`src/rtl/program_sequencer_pkg.sv`:
```
// Shared types for the program sequencer: ICU opcode set and sequencer states.
// The return stack is enabled by defining SEQ_CALL_STACK_EN.
package program_sequencer_pkg;

  localparam int PROG_OP_W = 4;

  typedef enum logic [PROG_OP_W-1:0] {
    NOPO = 4'h0,
    LD   = 4'h1,
    LDC  = 4'h2,
    AND  = 4'h3,
    ANDC = 4'h4,
    OR   = 4'h5,
    ORC  = 4'h6,
    XNOR = 4'h7,
    STO  = 4'h8,
    STOC = 4'h9,
    IEN  = 4'hA,
    OEN  = 4'hB,
    JMP  = 4'hC,
    RTN  = 4'hD,
    SKZ  = 4'hE,
    NOPF = 4'hF
  } instruction_t;

  typedef enum logic [2:0] {
    HALT,
    FETCH,
    LOAD,
    REQ,
    DROP
  } seq_state_t;

endpackage

```
`src/rtl/program_sequencer_return_stack.sv`:
```
// LIFO of return addresses; push when full and pop when empty are ignored.
// Only instantiated when SEQ_CALL_STACK_EN is defined.
module seq_return_stack #(
  parameter int PC_W        = 8,
  parameter int STACK_DEPTH = 4
) (
  input  logic            clk,
  input  logic            rst_n,
  input  logic            push_i,
  input  logic            pop_i,
  input  logic [PC_W-1:0] data_i,
  output logic [PC_W-1:0] data_o,
  output logic            full_o,
  output logic            empty_o
);

  localparam int IDX_W = (STACK_DEPTH > 1) ? $clog2(STACK_DEPTH) : 1;
  localparam int CNT_W = $clog2(STACK_DEPTH + 1);
  localparam logic [CNT_W-1:0] CNT_MAX = CNT_W'(STACK_DEPTH);
  localparam logic [CNT_W-1:0] CNT_ONE = CNT_W'(1);

  logic [PC_W-1:0]  mem_q [STACK_DEPTH];
  logic [CNT_W-1:0] cnt_q;
  logic [IDX_W-1:0] top_idx;

  assign full_o  = (cnt_q == CNT_MAX);
  assign empty_o = (cnt_q == '0);
  assign top_idx = IDX_W'(cnt_q - CNT_ONE);
  assign data_o  = mem_q[top_idx];

  always_ff @(posedge clk or negedge rst_n) begin
    if (!rst_n) begin
      cnt_q <= '0;
      for (int i = 0; i < STACK_DEPTH; i++) mem_q[i] <= '0;
    end else if (push_i && !full_o) begin
      mem_q[IDX_W'(cnt_q)] <= data_i;
      cnt_q <= cnt_q + CNT_ONE;
    end else if (pop_i && !empty_o) begin
      cnt_q <= cnt_q - CNT_ONE;
    end
  end

endmodule

```
`src/rtl/program_sequencer.sv`:
```
// Program sequencer: owns the PC, fetches ROM words, runs a 4-phase req/ack with the ICU.
// Optional return stack under SEQ_CALL_STACK_EN.
module program_sequencer
  import program_sequencer_pkg::*;
#(
  parameter int PC_W        = 8,
  parameter int STACK_DEPTH = 4,
  parameter int SYNC_STAGES = 2
) (
  input  logic                      clk,
  input  logic                      rst_n,
  input  logic                      run,
  output logic                      prog_rd,
  output logic [PC_W-1:0]           prog_addr,
  input  logic [PROG_OP_W+PC_W-1:0] prog_data,
  output logic                      req_o,
  input  logic                      ack_i,
  output instruction_t              instruction,
  output logic [PC_W-1:0]           io_addr,
  input  logic                      jmp_i,
  input  logic                      rtn_i,
  input  logic                      flag_f_i,
  output logic                      halted,
  output logic                      stack_err
);

  localparam logic [PC_W-1:0] PC_ONE = PC_W'(1);

  seq_state_t             state_q, state_d;
  logic [PC_W-1:0]        pc_q, pc_d, pc_inc, ret_pc;
  instruction_t           instr_q, instr_d;
  logic [PC_W-1:0]        io_q, io_d;
  logic                   req_q, req_d;
  logic                   stop_q, stop_d;
  logic [SYNC_STAGES-1:0] sync_q;
  logic                   ack_s, adv;

  // ICU is self-timed; ack crosses into clk through a plain shift register
  always_ff @(posedge clk or negedge rst_n) begin
    if (!rst_n) sync_q <= '0;
    else        sync_q <= (sync_q << 1) | SYNC_STAGES'(ack_i);
  end

  assign ack_s  = sync_q[SYNC_STAGES-1];
  assign adv    = (state_q == REQ) && ack_s;
  assign pc_inc = pc_q + PC_ONE;

`ifdef SEQ_CALL_STACK_EN
  logic            push, pop, full, empty, err_q;
  logic [PC_W-1:0] top;

  assign push = adv && jmp_i;
  assign pop  = adv && !jmp_i && rtn_i;

  seq_return_stack #(
    .PC_W       (PC_W),
    .STACK_DEPTH(STACK_DEPTH)
  ) u_stack (
    .clk    (clk),
    .rst_n  (rst_n),
    .push_i (push),
    .pop_i  (pop),
    .data_i (pc_inc),
    .data_o (top),
    .full_o (full),
    .empty_o(empty)
  );

  assign ret_pc = empty ? pc_inc : top;

  always_ff @(posedge clk or negedge rst_n) begin
    if (!rst_n) err_q <= 1'b0;
    else        err_q <= err_q | (push & full) | (pop & empty);
  end

  assign stack_err = err_q;
`else
  logic unused_cfg;
  assign unused_cfg = rtn_i ^ (STACK_DEPTH > 0);
  assign ret_pc     = pc_inc;
  assign stack_err  = 1'b0;
`endif

  always_comb begin
    state_d = state_q;
    pc_d    = pc_q;
    instr_d = instr_q;
    io_d    = io_q;
    req_d   = req_q;
    stop_d  = stop_q;
    prog_rd = 1'b0;
    halted  = 1'b0;
    unique case (state_q)
      HALT: begin
        halted = 1'b1;
        if (run && !ack_s) state_d = FETCH;
      end
      FETCH: begin
        prog_rd = 1'b1;
        state_d = LOAD;
      end
      LOAD: begin
        instr_d = instruction_t'(prog_data[PC_W +: PROG_OP_W]);
        io_d    = prog_data[PC_W-1:0];
        req_d   = 1'b1;
        state_d = REQ;
      end
      REQ: begin
        if (ack_s) begin
          req_d   = 1'b0;
          stop_d  = flag_f_i;
          state_d = DROP;
          if (jmp_i)      pc_d = io_q;
          else if (rtn_i) pc_d = ret_pc;
          else            pc_d = pc_inc;
        end
      end
      DROP: begin
        if (!ack_s) state_d = (stop_q || !run) ? HALT : FETCH;
      end
      default: state_d = HALT;
    endcase
  end

  always_ff @(posedge clk or negedge rst_n) begin
    if (!rst_n) begin
      state_q <= HALT;
      pc_q    <= '0;
      instr_q <= NOPO;
      io_q    <= '0;
      req_q   <= 1'b0;
      stop_q  <= 1'b0;
    end else begin
      state_q <= state_d;
      pc_q    <= pc_d;
      instr_q <= instr_d;
      io_q    <= io_d;
      req_q   <= req_d;
      stop_q  <= stop_d;
    end
  end

  assign prog_addr   = pc_q;
  assign req_o       = req_q;
  assign instruction = instr_q;
  assign io_addr     = io_q;

endmodule

```
`config.mk`:
```
export PLATFORM = ihp-sg13g2
export DESIGN_NAME = program_sequencer
export DESIGN_NICKNAME = d
export VERILOG_FILES = /design/src/rtl/program_sequencer_pkg.sv /design/src/rtl/program_sequencer_return_stack.sv /design/src/rtl/program_sequencer.sv
export SDC_FILE = /design/constraint.sdc
export NUM_CORES = 1
export LEC_CHECK = 0
export BUFFER_PORTS_ARGS = -buffer_cell sg13g2_buf_4
export CAP_MARGIN = 20
export CORE_AREA = 20 20 90 110
export DETAILED_ROUTE_END_ITERATION = 8
export DIE_AREA = 0 0 110 130
export HOLD_SLACK_MARGIN = 0.15
export PLACE_DENSITY = 0.61
export SLEW_MARGIN = 20
export SYNTH_ARGS = -nofsm -noshare
export SYNTH_HDL_FRONTEND = slang
export SYNTH_SLANG_ARGS = --single-unit
```
`constraint.sdc`:
```
create_clock -name clk -period 2.1 [get_ports clk]
set_clock_uncertainty 0.1 [all_clocks]
set_input_delay 0.315 -clock clk [delete_from_list [all_inputs] [get_ports clk]]
set_output_delay 0.315 -clock clk [all_outputs]
set_load 0.005 [all_outputs]
```
==> results of run 1 <==
[layout make-up]
class	count	area, um^2	area share
Timing Repair Buffer	52	685.8	0.2299
Multi-Input combinational cell	79	867.3	0.2908
Clock buffer	5	72.58	0.02433
Clock inverter	1	5.443	0.001825
Sequential cell	27	1323	0.4434
Inverter	4	21.77	0.007299
Tie cell	1	7.258	0.002433
[power by group]
part           total [mW]  internal (mW)  switching [mW]
logic               0.659          0.423           0.236
clock network       0.202         0.0897           0.113
registers            1.15           1.01           0.134
total                2.01           1.52           0.482
[logic make-up (layout without fill, tap and decap cells)]
group | after synthesis | in the layout | synth area share
and+or+nand+nor | 42 | 42 | 0.1668
muxes | 13 | 13 | 0.1012
buffers and inverters | 11 | 62 | 0.06487
other | 1 | 1 | 0.003089
AOI/OAI and AO/OA | 24 | 24 | 0.1011
DFF | 27 | 27 | 0.5630
[through the flow]
stage | setup slack, ns | hold slack [ns] | total power, mW | util
after floorplan | 1.073 | 0.08358 | 1.533 | -
final | 0.7844 | 0.2034 | 2.007 | 0.4930
after global routing | 0.6670 | 0.1877 | 2.121 | 0.4930
after CTS | 0.7619 | 0.1972 | 2.034 | 0.4930
after global placement | 0.8025 | 0.08516 | 1.811 | 0.4747
after detailed placement | 0.7589 | 0.08713 | 1.832 | 0.4747
[metal layers]
layer,global-route usage,up-vias,wire [um]
Metal1,-,535,-
Metal2,0.1218,436,2482
Metal3,0.07000,15,2002
Metal4,0,2,21
Metal5,0,-,1
[worst max path at each step]
stage                     from              to  cells after the start
floorplan           state_q[1]          stop_q                      4
global placement    state_q[1]  instruction[1]                      4
detailed placement  state_q[1]  instruction[3]                      4
CTS                 state_q[1]      io_addr[7]                      4
global route        state_q[1]      io_addr[5]                      4
finish              state_q[1]      io_addr[4]                      4
[what timing repair did]
| action | in CTS | in global routing |
|---|---|---|
| hold buffers | 2 | 0 |
| endpoints found under the hold margin | 2 | 0 |
| setup buffers | 0 | 0 |
[registers in the layout (all words and copies together) (netlist names)]
name / count
instruction: 4
sync_q: 2
prog_addr: 8
req_o: 1
io_addr: 8
stop_q: 1
state_q: 3
[cells in the mapped netlist, types with 2 or more instances]
library cell,instances,area (um^2)
inv_1,4,21.77
dfrbpq_1,27,1323
a21oi_1,7,63.50
nand4_1,3,32.66
nand3_1,5,45.36
nor3_1,6,54.43
mux2_1,12,217.7
a22oi_1,3,32.55
a21o_1,4,50.80
buf_1,2,14.52
nand2b_1,6,54.43
buf_8,2,47.17
o21ai_1,10,90.72
nor2_1,5,36.29
nor2b_1,5,45.36
nand2_1,5,36.29
==> flow_summary_export.csv, run 1 <==
group,metric,value,unit
drt,routed_via_density,5.846,
drt,wirelength,4508,um
floorplan,coreArea,0.006051,mm^2
placement,dp_hpwl,3650,um
critical_path,crit_buf_inv,1,
clock_tree,cts_resized,0,
drt,ant_nets,0,
clock_tree,clockRootBuffer,"buf_4",
critical_path,path_cells,"nor2b_2 -> and2_1 -> buf_1 -> mux2_1",
clock_tree,cts_buffer_depth,2,
power_and_ir_drop,pwr_density_cell,672.7,mW/mm^2
synth,syn_avg_cell_area,19.91,um^2
synth,synth_cells,118,
grt,grt_remaining_overflow,0,
timing,drv_fanout,0,
drt,wl_per_cell,26.67,um
grt,first_global_vias,999,
hold_path,hold_end,"io_addr[2]",
finish,drive_gt1_frac,0.2840,
timing,layout_worst_path_cycle_share,0.6265,
critical_path,cp_top_family,"simple AND/OR/NAND/NOR gates",
synth,synth_warnings,1,
drt,drcViolationCount,0,
finish,fin_cells,169,
critical_path,worst_setup_path_start_kind,"flip-flop",
timing,finalSetupTns,0,ns
timing,hold_viol,0,
critical_path,crit_type,"reg2reg",
drt,dr_total_vias,988,
critical_path,r2r-end,"io_addr[4]",
synth,synth-seq-cells,27,
synth,netlist_area,0.002350,mm^2
synth,synth_ff_type,"dfrbpq_1",
hold_path,hold_depth,2,
clock_tree,numClockSinks,27,
critical_path,cpMaxStageDelayCell,"dfrbpq_1",
floorplan,start_util,0.3883,
finish,fillCellCount,339,
synth,synth_nets,137,
finish,final_common_cell,"buf_4",
drt,detail_route.first_pass.iterations,4,
timing,setup-violations-final,0,
clock_tree,clk_pin_slew,0.05,ns
floorplan,die-area,0.01430,mm^2
timing,rsz0062_at_grt,"false",
finish,layout.cells.most_common_list,"buf_4, dfrbpq_1, mux2_1",
floorplan,nWellTaps,0,
finish,finalNetCount,189,
clock_tree,clkLatencyLatePin,0.20,ns
finish,insertedDiodeCount,0,
synth,ys_types,28,
synth,ys_seq_area_frac,0.5630,
run_status,status,"complete, no violations",
timing,slew-limit-headroom,0.8836,
grt,grt_first_pass_wirelength,7120,um
timing,fmax,760.1,MHz
grt,grt_start_max_net_pins,9,
timing,maxSlewViolCount,0,
timing,period_needed,1.316,ns
finish,syn_to_final_growth,26.95,%
clock_tree,cts_tree,"built",
critical_path,cpPeakStageDelay,0.26,ns
grt,antenna_found_initial,0,
floorplan,num_rows,23,
timing,worst_slew_pin_slew,0.2918,ns
finish,final_area,0.002983,mm^2
floorplan,io_pins,43,
placement,detailed_place.area,0.002872,mm^2
grt,groute.usage.overall,0.04633,
hold_path,hold_class,"in2reg",
critical_path,r2r-start,"state_q[1]",
critical_path,cp.required,2.08,ns
floorplan,die_w,110,um
placement,dp.cells,161,
power_and_ir_drop,ir_worst_vdd,4.746,mV
hold_path,hp-start,"prog_data[2]",
critical_path,rrSetupSlack,0.78,ns
placement,numPortBuffers,40,
flow_run,cap_violations,0,
critical_path,critPathCaptureType,"flip-flop",
floorplan,die_height,130,um
clock_tree,cts_buffers,5,
critical_path,r2r_cells,4,
critical_path,worstPathArrival,1.30,ns
critical_path,critPathMaxFanout,8,
clock_tree,htree_levels,2,
drt,drt_iter0_markers,60,
power_and_ir_drop,power_leakage,213.2,nW
placement,gp_congestion,0.5261,
No activity file was read; power rests on OpenSTA's default activity.
==> inputs of run 2 (changes only) <==
- PLACE_DENSITY: 0.61 -> 0.63
- clock period: 2.1 -> 1.2 ns (I/O delays scaled with it)
==> flow_summary_export.csv, run 2 (synthesized netlist as in run 1, its figures left out) <==
group,metric,value,unit
critical_path,critPathMaxFanout,6,
grt,antenna_found_initial,0,
timing,setup-violations-final,0,
placement,dp.cells,165,
placement,dp_hpwl,3769,um
timing,finalSetupTns,0,ns
drt,routed_via_density,5.569,
clock_tree,cts_tree,"built",
critical_path,cpMaxStageDelayCell,"dfrbpq_1",
placement,numPortBuffers,40,
floorplan,die-area,0.01430,mm^2
drt,drcViolationCount,0,
clock_tree,htree_levels,2,
drt,dr_total_vias,1047,
clock_tree,numClockSinks,27,
power_and_ir_drop,pwr_density_cell,1100,mW/mm^2
floorplan,io_pins,43,
timing,rsz0062_at_grt,"false",
finish,drive_gt1_frac,0.2606,
clock_tree,clockRootBuffer,"buf_4",
flow_run,cap_violations,0,
power_and_ir_drop,total_power,3.584,mW
drt,wirelength,4830,um
drt,drt_iter0_markers,56,
finish,fin_cells,188,
timing,fmax,914.6,MHz
timing,maxSlewViolCount,0,
floorplan,die_height,130,um
timing,hold_viol,0,
critical_path,worstPathArrival,1.07,ns
grt,grt_remaining_overflow,0,
timing,worst_slew_pin_slew,0.2353,ns
drt,ant_nets,0,
clock_tree,post-cts-setup-buffer-count,0,
finish,finalNetCount,208,
clock_tree,cts_buffer_depth,2,
power_and_ir_drop,power_leakage,203.1,nW
finish,insertedDiodeCount,0,
grt,grt_start_max_net_pins,9,
floorplan,coreArea,0.006051,mm^2
floorplan,start_util,0.3883,
drt,wl_per_cell,25.69,um
run_status,status,"complete, no violations",
timing,layout_worst_path_cycle_share,0.9112,
clock_tree,clk_pin_slew,0.05,ns
critical_path,crit_type,"reg2reg",
floorplan,die_w,110,um
critical_path,path_cells,"nor2b_2 -> and2_1 -> buf_1 -> mux2_1",
finish,final_common_cell,"buf_4",
drt,detail_route.first_pass.iterations,4,
finish,layout.cells.most_common_list,"buf_4, dfrbpq_1, dlygate4sd3_1",
critical_path,worst_setup_path_start_kind,"flip-flop",
timing,slew-limit-headroom,0.9062,
finish,syn_to_final_growth,38.69,%
clock_tree,clkLatencyLatePin,0.20,ns
drt,metal2_length,2750,um
floorplan,num_rows,23,
grt,groute.usage.overall,0.04926,
timing,period_needed,1.093,ns
drt,wl_metal4,27,um
drt,dr_wl_metal3,2052,um
clock_tree,cts_buffers,5,
grt,first_global_vias,1125,
critical_path,critPathCaptureType,"flip-flop",
critical_path,cpPeakStageDelay,0.23,ns
grt,grt_first_pass_wirelength,7624,um
power_and_ir_drop,ir_worst_vdd,8.403,mV
hold_path,hold_class,"in2reg",
floorplan,nWellTaps,0,
placement,gp_congestion,0.5222,
critical_path,cp.required,1.18,ns
timing,drv_fanout,0,
[run 2: final timing paths]
kind	start	end	slack [ns]	cells after the start
min reg2reg	prog_addr[5]	prog_addr[5]	0.20	2
min in group asynchronous	rst_n	io_addr[5]	0.47	2
max in group asynchronous	rst_n	req_o	0.23	3
max reg2reg	state_q[2]	io_addr[0]	0.11	4
max	state_q[2]	io_addr[0]	0.11	4
min	jmp_i	prog_addr[4]	0.17	4
[run 2: worst max-delay path, delay by kind of cell, from the launching register on]
| kind | cells | cell delay [ns] |
|---|---|---|
| simple gates | 2 | 0.24 |
| mux | 1 | 0.21 |
| flops | 1 | 0.23 |
| buf+inv | 1 | 0.20 |
[run 2: area by class of cell]
cell class,instances,area [um^2]
clock buffers,5,72.58
clock inverters,1,5.443
fillers,321,2792
inverters,4,21.77
multi-input cells,79,867.3
flip-flops and latches,27,1323
tie cells,1,7.258
repair buffers,71,961.6
[run 2: metrics by stage]
stage,area (um^2),hold WS (ns),setup WS (ns),utilization
final,3259,0.1737,0.1066,0.5385
after global routing,3259,0.1856,0.01754,0.5385
after CTS,3257,0.1649,0.08476,0.5382
after detailed placement,2901,0.1044,0.1113,0.4795
after global placement,2901,0.08585,0.1400,0.4795
after floorplan,2350,0.08358,0.1727,-
[run 2: layer usage]
| metal | GRT usage | vias up | share of wire |
|---|---|---|---|
| Metal2 | 0.1308 | 464 | 0.57 |
| Metal5 | 0 | - | 0 |
| Metal4 | 0 | 0 | 0.0056 |
| Metal3 | 0.07349 | 8 | 0.42 |
| Metal1 | - | 575 | - |
[run 2: power by group]
part,internal [mW],switching (mW),total (mW)
Combinational,0.790,0.465,1.26
Sequential,1.77,0.213,1.98
Clock,0.157,0.189,0.346
[run 2: what timing repair did]
action / CTS / global route
hold buffers: 17 / 0
hold endpoints to repair: 21 / 0
endpoints found under the setup margin: 0 / 2
resized for setup: 0 / 1
